<file path="config.mk">
export PLATFORM = ihp-sg13g2
export DESIGN_NAME = imem_loader
export DESIGN_NICKNAME = d
export VERILOG_FILES = /design/src/rtl/imem_loader_pkg.sv /design/src/rtl/imem_byte_packer.sv /design/src/rtl/imem_loader.sv
export SDC_FILE = /design/constraint.sdc
export NUM_CORES = 1
export LEC_CHECK = 0
export BUFFER_PORTS_ARGS = -buffer_cell sg13g2_buf_4
export CORE_ASPECT_RATIO = 0.7
export CORE_MARGIN = 20
export CORE_UTILIZATION = 40
export CTS_BUF_LIST = sg13g2_buf_4
export DETAILED_ROUTE_END_ITERATION = 8
export SYNTH_ARGS = -nofsm -noshare
export SYNTH_HDL_FRONTEND = slang
export SYNTH_HIERARCHICAL = 1
export SYNTH_SLANG_ARGS = --single-unit
</file>
<file path="constraint.sdc">
create_clock -name i_clk -period 1.3 [get_ports i_clk]
set_clock_uncertainty 0.15 [all_clocks]
set_input_delay 0.065 -clock i_clk [delete_from_list [all_inputs] [get_ports i_clk]]
set_output_delay 0.065 -clock i_clk [all_outputs]
set_load 0.01 [all_outputs]
</file>
<file path="src/rtl/imem_loader_pkg.sv">
// rtl/imem_loader_pkg.sv - shared constants and state encoding for the imem loader
package imem_loader_pkg;

  // Frame start marker default
  localparam logic [7:0] SYNC_BYTE_DEFAULT = 8'hA5;

  // Frame layout: bytes per instruction word, default word-count width
  localparam int BYTES_PER_WORD = 4;
  localparam int LEN_W_DEFAULT  = 16;

  // Instruction memory write-port geometry
  localparam int IMEM_DATA_W         = 32;
  localparam int IMEM_ADDR_W_DEFAULT = 5;

  typedef enum logic [2:0] {
    ST_IDLE,
    ST_LEN_LO,
    ST_LEN_HI,
    ST_DATA,
    ST_CSUM,
    ST_DONE
  } state_t;

endpackage

</file>
<file path="src/rtl/imem_byte_packer.sv">
// rtl/imem_byte_packer.sv - collects four stream bytes into a little-endian 32-bit word
module imem_byte_packer
  import imem_loader_pkg::*;
(
  input  logic                   i_clk,
  input  logic                   i_rst_n,
  input  logic                   i_clear,
  input  logic                   i_byte_valid,
  input  logic [7:0]             i_byte,
  output logic                   o_last_byte,
  output logic                   o_word_ready,
  output logic [IMEM_DATA_W-1:0] o_word
);

  localparam int CNT_W = $clog2(BYTES_PER_WORD);

  logic [CNT_W-1:0]       r_cnt;
  logic [IMEM_DATA_W-1:0] r_word;
  logic                   r_word_ready;

  // The byte about to be taken completes the current word
  assign o_last_byte  = (r_cnt == CNT_W'(BYTES_PER_WORD - 1));
  assign o_word_ready = r_word_ready;
  assign o_word       = r_word;

  // Shift bytes in from the top so the first byte lands in bits [7:0]
  always_ff @(posedge i_clk or negedge i_rst_n) begin
    if (!i_rst_n) begin
      r_cnt        <= '0;
      r_word       <= '0;
      r_word_ready <= 1'b0;
    end else begin
      r_word_ready <= i_byte_valid && o_last_byte;
      if (i_clear) begin
        r_cnt <= '0;
      end else if (i_byte_valid) begin
        r_cnt  <= r_cnt + CNT_W'(1);
        r_word <= {i_byte, r_word[IMEM_DATA_W-1:8]};
      end
    end
  end

endmodule

</file>
<file path="src/rtl/imem_loader.sv">
// rtl/imem_loader.sv - framed byte stream to instruction memory writer with XOR checksum
module imem_loader
  import imem_loader_pkg::*;
#(
  parameter int         ADDR_W    = IMEM_ADDR_W_DEFAULT,
  parameter logic [7:0] SYNC_BYTE = SYNC_BYTE_DEFAULT,
  parameter int         LEN_W     = LEN_W_DEFAULT
) (
  input  logic                   i_clk,
  input  logic                   i_rst_n,
  input  logic [7:0]             i_in_data,
  input  logic                   i_in_valid,
  output logic                   o_in_ready,
  output logic                   o_imem_we,
  output logic [ADDR_W-1:0]      o_imem_addr,
  output logic [IMEM_DATA_W-1:0] o_imem_wdata,
  output logic                   o_cpu_hold,
  output logic                   o_load_done,
  output logic                   o_load_err
);

  state_t            r_state;
  state_t            w_next;
  logic              r_in_ready;
  logic              r_cpu_hold;
  logic              r_load_done;
  logic              r_load_err;
  logic [7:0]        r_len_lo;
  logic [7:0]        r_xor_acc;
  logic [LEN_W-1:0]  r_words_left;
  logic [ADDR_W-1:0] r_word_idx;
  logic [ADDR_W-1:0] r_imem_addr;

  logic             w_accept;
  logic             w_start;
  logic             w_len_lo_byte;
  logic             w_len_hi_byte;
  logic             w_data_byte;
  logic             w_csum_byte;
  logic             w_last_byte;
  logic             w_word_ready;
  logic [LEN_W-1:0] w_len;
  logic [IMEM_DATA_W-1:0] w_word;

  assign w_accept = i_in_valid && r_in_ready;
  assign w_len    = LEN_W'({i_in_data, r_len_lo});

  imem_byte_packer u_packer (
    .i_clk        (i_clk),
    .i_rst_n      (i_rst_n),
    .i_clear      (w_start),
    .i_byte_valid (w_data_byte),
    .i_byte       (i_in_data),
    .o_last_byte  (w_last_byte),
    .o_word_ready (w_word_ready),
    .o_word       (w_word)
  );

  // Next-state decode and per-byte role strobes
  always_comb begin
    w_next        = r_state;
    w_start       = 1'b0;
    w_len_lo_byte = 1'b0;
    w_len_hi_byte = 1'b0;
    w_data_byte   = 1'b0;
    w_csum_byte   = 1'b0;
    case (r_state)
      ST_IDLE: begin
        if (w_accept && (i_in_data == SYNC_BYTE)) begin
          w_start = 1'b1;
          w_next  = ST_LEN_LO;
        end
      end
      ST_LEN_LO: begin
        if (w_accept) begin
          w_len_lo_byte = 1'b1;
          w_next        = ST_LEN_HI;
        end
      end
      ST_LEN_HI: begin
        if (w_accept) begin
          w_len_hi_byte = 1'b1;
          w_next        = (w_len == '0) ? ST_CSUM : ST_DATA;
        end
      end
      ST_DATA: begin
        if (w_accept) begin
          w_data_byte = 1'b1;
          if (w_last_byte && (r_words_left == LEN_W'(1))) begin
            w_next = ST_CSUM;
          end
        end
      end
      ST_CSUM: begin
        if (w_accept) begin
          w_csum_byte = 1'b1;
          w_next      = ST_DONE;
        end
      end
      ST_DONE: w_next = ST_IDLE;
      default: w_next = ST_IDLE;
    endcase
  end

  // State, registered outputs, counters and checksum accumulator
  always_ff @(posedge i_clk or negedge i_rst_n) begin
    if (!i_rst_n) begin
      r_state      <= ST_IDLE;
      r_in_ready   <= 1'b0;
      r_cpu_hold   <= 1'b0;
      r_load_done  <= 1'b0;
      r_load_err   <= 1'b0;
      r_len_lo     <= '0;
      r_xor_acc    <= '0;
      r_words_left <= '0;
      r_word_idx   <= '0;
      r_imem_addr  <= '0;
    end else begin
      r_state     <= w_next;
      r_in_ready  <= (w_next != ST_DONE);
      r_cpu_hold  <= (w_next != ST_IDLE);
      r_load_done <= (w_next == ST_DONE);
      if (w_start) begin
        r_load_err <= 1'b0;
        r_word_idx <= '0;
        r_xor_acc  <= '0;
      end
      if (w_len_lo_byte) begin
        r_len_lo <= i_in_data;
      end
      if (w_len_hi_byte) begin
        r_words_left <= w_len;
      end
      if (w_data_byte) begin
        r_xor_acc <= r_xor_acc ^ i_in_data;
        if (w_last_byte) begin
          r_imem_addr  <= r_word_idx;
          r_word_idx   <= r_word_idx + ADDR_W'(1);
          r_words_left <= r_words_left - LEN_W'(1);
        end
      end
      if (w_csum_byte) begin
        r_load_err <= (i_in_data != r_xor_acc);
      end
    end
  end

  assign o_in_ready   = r_in_ready;
  assign o_imem_we    = w_word_ready;
  assign o_imem_addr  = r_imem_addr;
  assign o_imem_wdata = w_word;
  assign o_cpu_hold   = r_cpu_hold;
  assign o_load_done  = r_load_done;
  assign o_load_err   = r_load_err;

endmodule

</file>
After elaboration in Yosys (flattened, before gate mapping)

Index checks and enable logic that the tools add are counted.

Add/sub/neg operators: 3
Eq/ne operators: 10
Multiplexer cells: 27
Bitwise gates (word level): 2
Reduce and logical (&&, ||, !) cells: 11

Operator list:

| cell                    | count |
|---|---|
| $mux W16                | 3 |
| $mux W3                 | 7 |
| $eq A16 B1 Y1 const B   | 1 |
| $logic_not A16 Y1       | 1 |
| $mux W8                 | 2 |
| $sub A16 B1 Y16 const B | 1 |
| $mux W5                 | 3 |
| $pmux W3 S5             | 1 |
| $mux W1                 | 9 |
| $eq A8 B8 Y1 const B    | 1 |
| $ne A8 B8 Y1            | 1 |
| $xor A8 B8 Y8           | 1 |
| $eq A3 B2 Y1 const B    | 2 |
| $eq A3 B3 Y1 const B    | 2 |
| $add A5 B1 Y5 const B   | 1 |
| $logic_and A1 B1 Y1     | 4 |
| $mux W2                 | 2 |
| $reduce_and A2 Y1       | 2 |
| $reduce_bool A2 Y1      | 2 |
| $eq A3 B1 Y1 const B    | 1 |
| $logic_not A3 Y1        | 1 |
| $ne A3 B3 Y1 const B    | 1 |
| $reduce_bool A3 Y1      | 1 |
| $add A2 B1 Y2 const B   | 1 |
| other kinds (2)         | 2 |

Register bits after elaboration: 84
Input bits: 11
Output and inout bits: 42

Logic depth before layout (Yosys ltp)

Gate-level depths: netlist (run 1).

Word-level depth: 7
Depth in mapped cells: 8
Depth with buffers taken out: 6

Cells and area by module

The synthesis (run 1) kept the hierarchy.

Modules (own cells, without submodules):

| module           | times used | cells an instance | area an instance (sq um) |
|---|---|---|---|
| imem_loader      | 1          | 268               | 4,539.4 |
| imem_byte_packer | 1          | 80                | 2,552.9 |

Worst setup path before layout (run 1)

No wires, ideal clock.

Kind: register -> register
From: register r_state[0]
To: register u_packer.r_word[0], in the netlist u_packer/o_word[0]
Setup time: 122 ps
Arrival: 1,151 ps
Data required time: 1,028 ps
Path slack: -123 ps
Cell stages (with the launch flop): 9
Path buffers: 3
Period minus slack after synthesis: 1,423 ps
Cells stage by stage: dfrbpq_1 -> nand3b_1 -> or2_1 -> buf_2 -> inv_1 -> nor2b_2 -> buf_8 -> buf_16 -> mux2_1

RTL lines:

| element                     | line                   | source |
|---|---|---|
| start: declaration          | imem_loader.sv:22      | `state_t r_state;` |
| start signal: assignment    | imem_loader.sv:119     | `r_state <= w_next;` |
| $eq A3 B2 Y1                | imem_loader.sv:67      | `case (r_state)` |
| $mux W1                     | imem_loader.sv:67      |  |
| via w_data_byte             | imem_loader.sv:38      | `logic w_data_byte;` |
| $reduce_and A2 Y1 (no line) | --                     |  |
| end signal: assignment      | imem_byte_packer.sv:38 | `r_word <= {i_byte, r_word[IMEM_DATA_W-1:8]};` |
| end: declaration            | imem_byte_packer.sv:18 | `logic [IMEM_DATA_W-1:0] r_word;` |

The timed path passes the listed nets, and every way through them passes these cells.
A chain may end at the register's enable or synchronous reset.

Final worst setup path (run 1)

From: register r_words_left[1]
To: register r_words_left[9]

Word-level cells in the longest chain between the ends: 3

Ends and longest elaborated chain:

| element                  | line               | source |
|---|---|---|
| start: declaration       | imem_loader.sv:30  | `logic [LEN_W-1:0] r_words_left;` |
| start signal: assignment | imem_loader.sv:132 | `r_words_left <= w_len;` |
| start signal: assignment | imem_loader.sv:139 | `r_words_left <= r_words_left - LEN_W'(1);` |
| $sub A16 B1 Y16          | imem_loader.sv:139 |  |
| $mux W16                 | imem_loader.sv:136 | `if (w_last_byte) begin` |
| $mux W16                 | imem_loader.sv:134 | `if (w_data_byte) begin` |

No other way between the ends.

==> out/metrics.cfg, run 1 <==
[run_status]
status=finished with violations
violations=max-fanout violations, negative setup slack

[grt]
grt_max_degree=17
grt_use_total=0.06325
antenna_found_initial=0
grt_pass1_vias=3369
grt_overflow=0
grt_pass1_wl_microns=21850

[finish]
fillers=868
final_nets=536
utilization=0.5610
fin_cells=535
layout-drive-gt1-share=0.2673
seq_area_sq_um=4130
diodes=0
multi_input_area_sq_um=2734
area_growth_pct=33.00

[yosys]
netlist_area_sq_um=7092
synthXorXnorAreaFrac=0.008186
synth_comb_area_leader=simple AND/OR/NAND/NOR gates
ys_ff_latch=84
synth_common_cells=dfrbpq_1 (84), mux2_1 (43), o21ai_1 (34)
synth_area_leaders=dfrbpq_1 (58%), mux2_1 (11%), o21ai_1 (4.3%), nor2_1 (2.6%), nand2_1 (2.1%)
synth_most_common_cell=dfrbpq_1
synth_compound_area_frac=0.08158
synth_largest_area_cell=dfrbpq_1
yosysSeqAreaShare=0.5802
synth_cell_type_count=34
muxShareOfSynthArea=0.1156
synthFlopType=dfrbpq_1
synth-simple-area-share=0.1681
yosysTopAreaCellShare=0.5802
syn_avg_cell_area_sq_um=20.38
synthCells=348
ys_warn_count=4
syn-num-nets=359

[worst_hold_path]
hp-class=in -> reg
min_to=r_state[0]$_DFF_PN0_
hp-start=i_in_data[1]
holdPathStages=6

[detailed_routing]
vias=3194
drc=0
drt_wl_total_microns=14430
viasPerCell=5.970
first_pass_iters=4
wl_per_cell_microns=26.98
final_antenna_net_count=0
drt_iter0_drc=158

[clock_tree]
worstSkewPairLatency_ns=0.29
path_clk_slew_ns=0.05
cts_max_level=4
clock-root-buffer=buf_4
cts_tree=built
cts_made_buffers=17
cts_buffer_depth=2
numClockSinks=84

[timing]
fin_hold_ws_ns=0.06378
relSlewSlack=0.9016
setup_ws_ns=-0.08054
hold_viol_final=0
rsz0062_at_grt=true
fmax_ghz=0.7244
drv_fanout=1
finalCritPeriodShare=1.062
fin_crit_ns=1.381
worst_pin_slew_ns=0.2468
drv_slew=0
setup_violations=13
tns_ns=-0.2719

[die]
dieHeight_microns=151.4
fp.coreArea_sq_um=16820
n_tap_cell=0
die_x_microns=199.2
rows=28
die_area_sq_um=30150
boundaryPins=53
start_util=0.4218

[place]
gp_congestion=0.4961
dp_hpwl_microns=10620
place_inst=479
port_buffers=52

[critical_path]
cp_max_fo=4
worstRegToRegCells=7
r2r_start=r_words_left[1]$_DFF_PN0_
required_ns=1.31
cp-start-kind=register
crit_arrival_ns=1.39
crit_type=reg -> reg
end_kind=register
r2r_end=r_words_left[9]$_DFF_PN0_
worst-r2r-setup-slack_ns=-0.08

[pwr]
p_per_area_nw_per_um2=1071
vdd_drop_max_mv=27.22
power.leakage_uw=0.5383
p_total_uw=10100

[job]
max_cap_violations=0

==> through the flow <==
stage	area (sq um)	setup slack (ns)
4_1_cts	9027	-0.01587
6_report	9433	-0.08054
2_1_floorplan	7125	-0.01878
3_3_place_gp	8397	-0.05708
5_1_grt	9433	-0.1306
3_5_place_dp	8397	-0.07838
==> what timing repair did <==
action                                  CTS  global route
hold buffers                             10             0
pin swaps                                 3            15
setup buffers                             9             9
resized for setup                        11            42
endpoints found under the setup margin   48            57
endpoints found under the hold margin    45             0
==> worst max-delay path: stages, from the launching register on <==
cell and delay [ns]:
dfrbpq_2 0.20, nor4_2 0.18, buf_2 0.13, nand2b_1 0.08, or4_1 0.25, buf_1 0.10
nor3_2 0.09, a221oi_1 0.09
==> cell type report <==
| class | count | share of cell area |
|---|---|---|
| Clock inverter | 12 | 0.006924 |
| Multi-Input combinational cell | 233 | 0.2899 |
| Timing Repair Buffer | 170 | 0.2268 |
| Inverter | 19 | 0.01250 |
| Sequential cell | 84 | 0.4378 |
| Clock buffer | 17 | 0.02616 |
==> registers in the layout (all words and copies together) (netlist names) <==
signal                 flops
u_packer/o_word           32
r_words_left              16
r_len_lo                   8
r_xor_acc                  8
o_imem_addr                5
r_word_idx                 5
r_state                    3
u_packer/r_cnt             2
o_cpu_hold                 1
o_in_ready                 1
o_load_done                1
o_load_err                 1
u_packer/o_word_ready      1
==> per-layer routing <==
layer	vias to the layer above	routed length, microns	global-route usage	share of wire
Metal3	73	6931	0.1144	0.48
Metal4	2	465	0.0008688	0.032
Metal5	-	16	0	0.0011
Metal1	1670	-	-	-
Metal2	1449	7020	0.1399	0.49
==> power by group <==
part / switching [uW] / internal [uW] / total (uW)
Combinational: 1380 / 2070 / 3460
Sequential: 516 / 5030 / 5550
Clock: 593 / 505 / 1100
Total: 2490 / 7610 / 10100
==> how the worst max path moves through the flow <==
stage	start	to	slack (ns)	cells after the start
after floorplan	r_state[2]$_DFF_PN0_	u_packer/o_word[0]$_DFFE_PN0P_	-0.02	8
after global placement	r_len_lo[6]$_DFFE_PN0P_	o_cpu_hold$_DFF_PN0_	-0.06	6
after detailed placement	r_state[2]$_DFF_PN0_	u_packer/o_word[30]$_DFFE_PN0P_	-0.08	7
after CTS	r_words_left[9]$_DFF_PN0_	o_cpu_hold$_DFF_PN0_	-0.02	7
after global routing	r_words_left[0]$_DFF_PN0_	r_words_left[9]$_DFF_PN0_	-0.13	7
final	r_words_left[1]$_DFF_PN0_	r_words_left[9]$_DFF_PN0_	-0.08	7
==> logic make-up (layout without fill, tap and decap cells) <==
logic type	Yosys count	after routing
mux	45	45
buf+inv	31	218
compound gates	57	57
simple gates	127	127
xor+xnor	4	4
flops	84	84
==> placed cells by master (no fill, tap or decap), types with 5 or more instances in the layout <==
cell           count
dfrbpq_1          76
buf_4             71
buf_1             65
mux2_1            43
o21ai_1           34
inv_1             29
buf_2             26
nor2_1            24
nand2_1           19
nand2b_1          14
dlygate4sd3_1     10
a221oi_1           9
buf_8              9
nand3_1            8
nor2b_1            8
dfrbpq_2           8
nand4_1            7
a21oi_1            7
nor4_2             6
buf_16             6
and2_1             5
a22oi_1            5
nor3_1             5
No activity file was read; power rests on OpenSTA's default activity.
==> inputs of run 2 (changes only) <==
- SYNTH_HIERARCHICAL: 1 -> not set
==> out/metrics.cfg, run 2 <==
[run_status]
status=finished with violations  ; unchanged
violations=max-fanout violations, negative setup slack  ; unchanged

[timing]
worst_pin_slew_ns=0.2182  ; was 0.2468 ns
fin_crit_ns=1.330  ; was 1.381 ns
fmax_ghz=0.7520  ; was 0.7244 GHz
drv_fanout=1  ; unchanged
fin_hold_ws_ns=0.06784  ; was 0.06378 ns
hold_viol_final=0  ; unchanged
drv_slew=0  ; unchanged
relSlewSlack=0.9130  ; was 0.9016
tns_ns=-0.04716  ; was -0.2719 ns
rsz0062_at_grt=true  ; unchanged
finalCritPeriodShare=1.023  ; was 1.062
setup_ws_ns=-0.02984  ; was -0.08054 ns
setup_violations=2  ; was 13

[die]
n_tap_cell=0  ; unchanged
rows=28  ; unchanged
fp.coreArea_sq_um=16610  ; was 16820 sq um
start_util=0.4181  ; was 0.4218
die_x_microns=197.5  ; was 199.2 microns
boundaryPins=53  ; unchanged
dieHeight_microns=150.3  ; was 151.4 microns
die_area_sq_um=29670  ; was 30150 sq um

[grt]
grt_max_degree=17  ; unchanged
grt_pass1_vias=3204  ; was 3369
grt_overflow=0  ; unchanged
grt_use_total=0.06037  ; was 0.06325
grt_pass1_wl_microns=20400  ; was 21850 microns
antenna_found_initial=0  ; unchanged

[critical_path]
cp_max_fo=4  ; unchanged
cp_cell_sequence=nand3b_1, nor4_2, buf_2, buf_1, nand2_2, nor3_1, o21ai_1  ; was nor4_2, buf_2, nand2b_1, or4_1, buf_1, nor3_2, a221oi_1
startpoint=r_words_left[4]$_DFF_PN0_  ; was r_words_left[1]$_DFF_PN0_
required_ns=1.33  ; was 1.31 ns
end_kind=register  ; unchanged
cp-start-kind=register  ; unchanged
slowest_delay_ns=0.19  ; was 0.25 ns
crit_arrival_ns=1.35  ; was 1.39 ns
crit_path_top_delay_cell=nor4_2  ; was or4_1
crit_type=reg -> reg  ; unchanged
r2r_start=r_words_left[4]$_DFF_PN0_  ; was r_words_left[1]$_DFF_PN0_

[yosys]
ys_ff_latch=84  ; unchanged
yosysSeqAreaShare=0.5925  ; was 0.5802
synth_area_leaders=dfrbpq_1 (59%), mux2_1 (7.6%), o21ai_1 (5.7%), nand2_1 (3.2%), nor2_1 (3.2%)  ; was dfrbpq_1 (58%), mux2_1 (11%), o21ai_1 (4.3%), nor2_1 (2.6%), nand2_1 (2.1%)
yosysTopAreaCellShare=0.5925  ; was 0.5802
synthFlopType=dfrbpq_1  ; unchanged
synthCells=356  ; was 348
synth_most_common_cell=dfrbpq_1  ; unchanged
ys_warn_count=1  ; was 4
synth_common_cells=dfrbpq_1 (84), o21ai_1 (44), nand2_1 (31), nor2_1 (31), mux2_1 (29)  ; was dfrbpq_1 (84), mux2_1 (43), o21ai_1 (34)
synth_largest_area_cell=dfrbpq_1  ; unchanged
syn-num-nets=367  ; was 359
syn_avg_cell_area_sq_um=19.51  ; was 20.38 sq um
netlist_area_sq_um=6946  ; was 7092 sq um
synth_cell_type_count=33  ; was 34

[finish]
layout-drive-gt1-share=0.2188  ; was 0.2673
area_growth_pct=25.31  ; was 33.00%
largest_reg_flops=32  ; unchanged
final_common_cell=dfrbpq_1  ; unchanged
final_nets=513  ; was 536
most-common-layout-cells=dfrbpq_1 (82), buf_4 (73), buf_1 (57), o21ai_1 (44), inv_1 (30)  ; was dfrbpq_1 (76), buf_4 (71), buf_1 (65), mux2_1 (43), o21ai_1 (34)
diodes=0  ; unchanged

[place]
port_buffers=52  ; unchanged
gp_congestion=0.5072  ; was 0.4961
dp_hpwl_microns=9894  ; was 10620 microns

[detailed_routing]
drt_wl_total_microns=12970  ; was 14430 microns
final_antenna_net_count=0  ; unchanged
metal2_length_microns=6089  ; was 7020 microns
vias=3063  ; was 3194
wl_metal4_microns=199  ; was 465 microns
first_pass_iters=4  ; unchanged
drc=0  ; unchanged
viasPerCell=5.982  ; was 5.970
drt_iter0_drc=122  ; was 158
dr_wl_metal3_microns=6668  ; was 6931 microns
wl_per_cell_microns=25.32  ; was 26.98 microns

[clock_tree]
cts_buffer_depth=2  ; unchanged
path_clk_slew_ns=0.05  ; about the same
cts_made_buffers=17  ; unchanged
numClockSinks=84  ; unchanged
worstSkewPairLatency_ns=0.30  ; was 0.29 ns
cts_tree=built  ; unchanged
cts_max_level=4  ; unchanged
clock-root-buffer=buf_4  ; unchanged

[pwr]
power.leakage_uw=0.5532  ; was 0.5383 uW
p_per_area_nw_per_um2=1022  ; was 1071 nW/um^2
vdd_drop_max_mv=19.57  ; was 27.22 mV

[job]
max_cap_violations=0  ; unchanged

[worst_hold_path]
hp-class=in -> reg  ; unchanged
hp-start=i_in_data[6]  ; was i_in_data[1]

==> run 2: cell types whose count changed in the layout (fill, tap and decap cells not counted), sizes merged, moves of 5 or more <==
cell,delta
a21oi,-5
a22oi,+6
buf,-27
mux2,-16
nand2,+11
nand2b,-8
nor2,+6
nor2b,-5
nor3,+7
o21ai,+10
==> run 2: routing by layer <==
metal,track usage,vias up,part of all wire
Metal1,-,1613,-
Metal2,0.1291,1399,0.47
Metal3,0.1137,49,0.51
Metal4,0,2,0.015
Metal5,0,-,0.00046
==> run 2: where the power goes <==
| part | switching (uW) | internal [uW] |
|---|---|---|
| clock network | 589 | 504 |
| registers | 461 | 4910 |
| logic | 1090 | 1340 |
| total | 2140 | 6750 |
==> run 2: stage by stage <==
step                      worst slack (ns)  cell area [sq um]    util  instances  power, uW
after floorplan                    0.03828               6946       -        356       6631
after global placement            -0.01651               8069  0.4857        460       7727
after detailed placement          -0.05103               8069  0.4857        460       7792
after CTS                         0.004845               8549  0.5146        499       8895
after global routing              -0.07017               8704  0.5239        512       9348
final                             -0.02984               8704  0.5239        512       8894
==> run 2: kinds of logic after synthesis <==
group,after synthesis,synth area share
muxes,29,0.07576
and+or+nand+nor,135,0.1771
DFF,84,0.5925
xor gates and xnor gates,10,0.02090
buffers and inverters,35,0.04467
AOI/OAI and AO/OA,63,0.08903
==> run 2: worst paths after layout <==
| check | endpoint | slack, ns | cells past startpoint |
|---|---|---|---|
| setup / recovery | r_words_left[10]$_DFF_PN0_ | -0.03 | 7 |
| hold / removal | o_load_err$_DFFE_PN0P_ | 0.07 | 6 |
| setup reg to reg | r_words_left[10]$_DFF_PN0_ | -0.03 | 7 |
| hold reg to reg | o_load_err$_DFFE_PN0P_ | 0.15 | 2 |
| max in group asynchronous | u_packer.o_word[6]$_DFFE_PN0P_ | 0.39 | 4 |
| min in group asynchronous | r_words_left[15]$_DFF_PN0_ | 0.31 | 3 |
==> run 2: area by class of cell <==
class                           instances  area, sq um
Fill cell                             907         7909
Sequential cell                        84         4119
Multi-Input combinational cell        237         2553
Timing Repair Buffer                  143         1615
Clock buffer                           17        246.8
Inverter                               19        105.2
Clock inverter                         12        65.32
==> run 2: timing repair <==
item | CTS | global route
pin swaps | 0 | 11
hold buffers | 10 | 0
hold endpoints to repair | 45 | 0
gates cloned | 0 | 0
setup buffers | 0 | 13
gates resized for setup | 2 | 17
setup endpoints to repair | 16 | 31
==> run 2: critical path: cells and delay by family, from the launching register on <==
family                 cells  cell delay [ns]
AOI/OAI and AO/OA          1             0.10
and+or+nand+nor            4             0.57
buffers and inverters      2             0.22
DFF                        1             0.18
==> inputs of run 3 (changes only) <==
- RECOVER_POWER: not set -> 50
==> out/metrics.cfg, run 3 (synthesis results as in run 2) <==
[detailed_routing]
drt_wl_total_microns=12950  ; was 12970 microns
metal2_length_microns=6081  ; was 6089 microns
vias=3043  ; was 3063
dr_wl_metal3_microns=6620  ; was 6668 microns
viasPerCell=5.943  ; was 5.982
wl_per_cell_microns=25.28  ; was 25.32 microns
drt_iter0_drc=125  ; was 122
first_pass_iters=4  ; unchanged
drc=0  ; unchanged
final_antenna_net_count=0  ; unchanged
wl_metal4_microns=240  ; was 199 microns

[finish]
layout-drive-gt1-share=0.1465  ; was 0.2188
utilization=0.5177  ; was 0.5239
fillers=919  ; was 907
fin_cells=512  ; unchanged
final_nets=513  ; unchanged
most-common-layout-cells=dfrbpq_1 (82), buf_1 (75), o21ai_1 (44), buf_4 (41), inv_1 (30)  ; was dfrbpq_1 (82), buf_4 (73), buf_1 (57), o21ai_1 (44), inv_1 (30)
area_growth_pct=23.82  ; was 25.31%
largest_reg_flops=32  ; unchanged
final_common_cell=dfrbpq_1  ; unchanged
diodes=0  ; unchanged
postLayoutCellArea_sq_um=8600  ; was 8704 sq um

[timing]
tns_ns=-0.01186  ; was -0.04716 ns
rsz0062_at_grt=true  ; unchanged
worst_pin_slew_ns=0.2447  ; was 0.2182 ns
relSlewSlack=0.9024  ; was 0.9130
finalCritPeriodShare=1.006  ; was 1.023
setup_ws_ns=-0.008438  ; was -0.02984 ns
hold_viol_final=0  ; unchanged
drv_slew=0  ; unchanged
drv_fanout=1  ; unchanged
fmax_ghz=0.7643  ; was 0.7520 GHz
fin_crit_ns=1.308  ; was 1.330 ns
setup_violations=2  ; unchanged

[clock_tree]
cts_made_buffers=17  ; unchanged
cts_max_level=4  ; unchanged
clock-root-buffer=buf_4  ; unchanged
cts_tree=built  ; unchanged
cts_buffer_depth=2  ; unchanged
worstSkewPairLatency_ns=0.30  ; about the same
path_clk_slew_ns=0.05  ; about the same
numClockSinks=84  ; unchanged

[critical_path]
cp_max_fo=4  ; unchanged
crit_type=reg -> reg  ; unchanged
startpoint=r_words_left[4]$_DFF_PN0_  ; unchanged
worst-r2r-setup-slack_ns=-0.008  ; was -0.03 ns
crit_arrival_ns=1.33  ; was 1.35 ns
r2r_start=r_words_left[4]$_DFF_PN0_  ; unchanged
worstRegToRegCells=7  ; unchanged
required_ns=1.32  ; was 1.33 ns
endpoint=r_words_left[10]$_DFF_PN0_  ; unchanged
cp-start-kind=register  ; unchanged
end_kind=register  ; unchanged
r2r_end=r_words_left[10]$_DFF_PN0_  ; unchanged

[place]
port_buffers=52  ; unchanged
postPlaceCellArea_sq_um=8069  ; unchanged
dp_hpwl_microns=9894  ; unchanged
place_inst=460  ; unchanged
gp_congestion=0.5072  ; unchanged

[run_status]
violations=max-fanout violations, negative setup slack  ; unchanged
status=finished with violations  ; unchanged

[die]
die_area_sq_um=29670  ; unchanged
rows=28  ; unchanged
boundaryPins=53  ; unchanged
start_util=0.4181  ; unchanged
fp.coreArea_sq_um=16610  ; unchanged
dieHeight_microns=150.3  ; unchanged
die_x_microns=197.5  ; unchanged
n_tap_cell=0  ; unchanged

[pwr]
power.leakage_uw=0.5525  ; was 0.5532 uW
vdd_drop_max_mv=27.72  ; was 19.57 mV
p_per_area_nw_per_um2=1017  ; was 1022 nW/um^2

[worst_hold_path]
hp-class=in -> reg  ; unchanged

[grt]
antenna_found_initial=0  ; unchanged
grt_overflow=0  ; unchanged
grt_use_total=0.06037  ; unchanged
grt_pass1_vias=3204  ; unchanged
grt_pass1_wl_microns=20400  ; unchanged
grt_max_degree=17  ; unchanged

[job]
max_cap_violations=0  ; unchanged

==> run 3: report_power, final <==
group          switching [uW]  internal (uW)  total [uW]
registers                 434           4910        5340
logic                    1090           1230        2310
clock network             585            504        1090
==> run 3: what timing repair did <==
item	4_1_cts	5_1_grt
resized for setup	2	17
hold endpoints to repair	45	0
pin swaps	0	11
setup buffers	0	13
setup endpoints to repair	16	31
hold buffers	10	0
==> run 3: how the worst min path moves through the flow <==
stage	slack [ns]	endpoint	from	depth (start not counted)
after floorplan	0.01	o_cpu_hold$_DFF_PN0_	i_rst_n	0
after global placement	0.1	r_len_lo[2]$_DFFE_PN0P_	i_in_data[2]	3
after detailed placement	0.10	r_len_lo[2]$_DFFE_PN0P_	i_in_data[2]	3
after CTS	0.07	o_load_err$_DFFE_PN0P_	i_in_data[6]	6
after global routing	0.08	o_load_err$_DFFE_PN0P_	i_in_data[6]	6
final	0.07	o_load_err$_DFFE_PN0P_	i_in_data[6]	6
==> run 3: worst max-delay path: stages (launching register included) <==
cell      delay, ns
dfrbpq_1       0.18
nand3b_1       0.16
nor4_2         0.18
buf_2          0.14
buf_1          0.08
nand2_2        0.07
nor3_1         0.13
o21ai_1        0.10
==> run 3: cell type report <==
| class | instances | area, sq um | area share |
|---|---|---|---|
| sequential | 84 | 4119 | 0.4789 |
| multi-input combinational | 237 | 2553 | 0.2968 |
| timing repair buffer | 143 | 1511 | 0.1757 |
| clock buffer | 17 | 246.8 | 0.02869 |
| inverter | 19 | 105.2 | 0.01224 |
| clock inverter | 12 | 65.32 | 0.007595 |
==> run 3: stage by stage <==
step / setup WS (ns) / total power, uW / hold slack (ns)
global route: -0.07017 / 9211 / 0.08404
detailed placement: -0.05103 / 7792 / 0.1017
floorplan: 0.03828 / 6631 / 0.01057
finish: -0.008438 / 8748 / 0.06780
global placement: -0.01651 / 7727 / 0.09738
CTS: 0.004845 / 8895 / 0.06779
==> run 3: metal layers <==
| metal | part of all wire | global-route usage |
|---|---|---|
| Metal3 | 0.51 | 0.1137 |
| Metal2 | 0.47 | 0.1291 |
| Metal5 | 0.00015 | 0 |
| Metal4 | 0.019 | 0 |
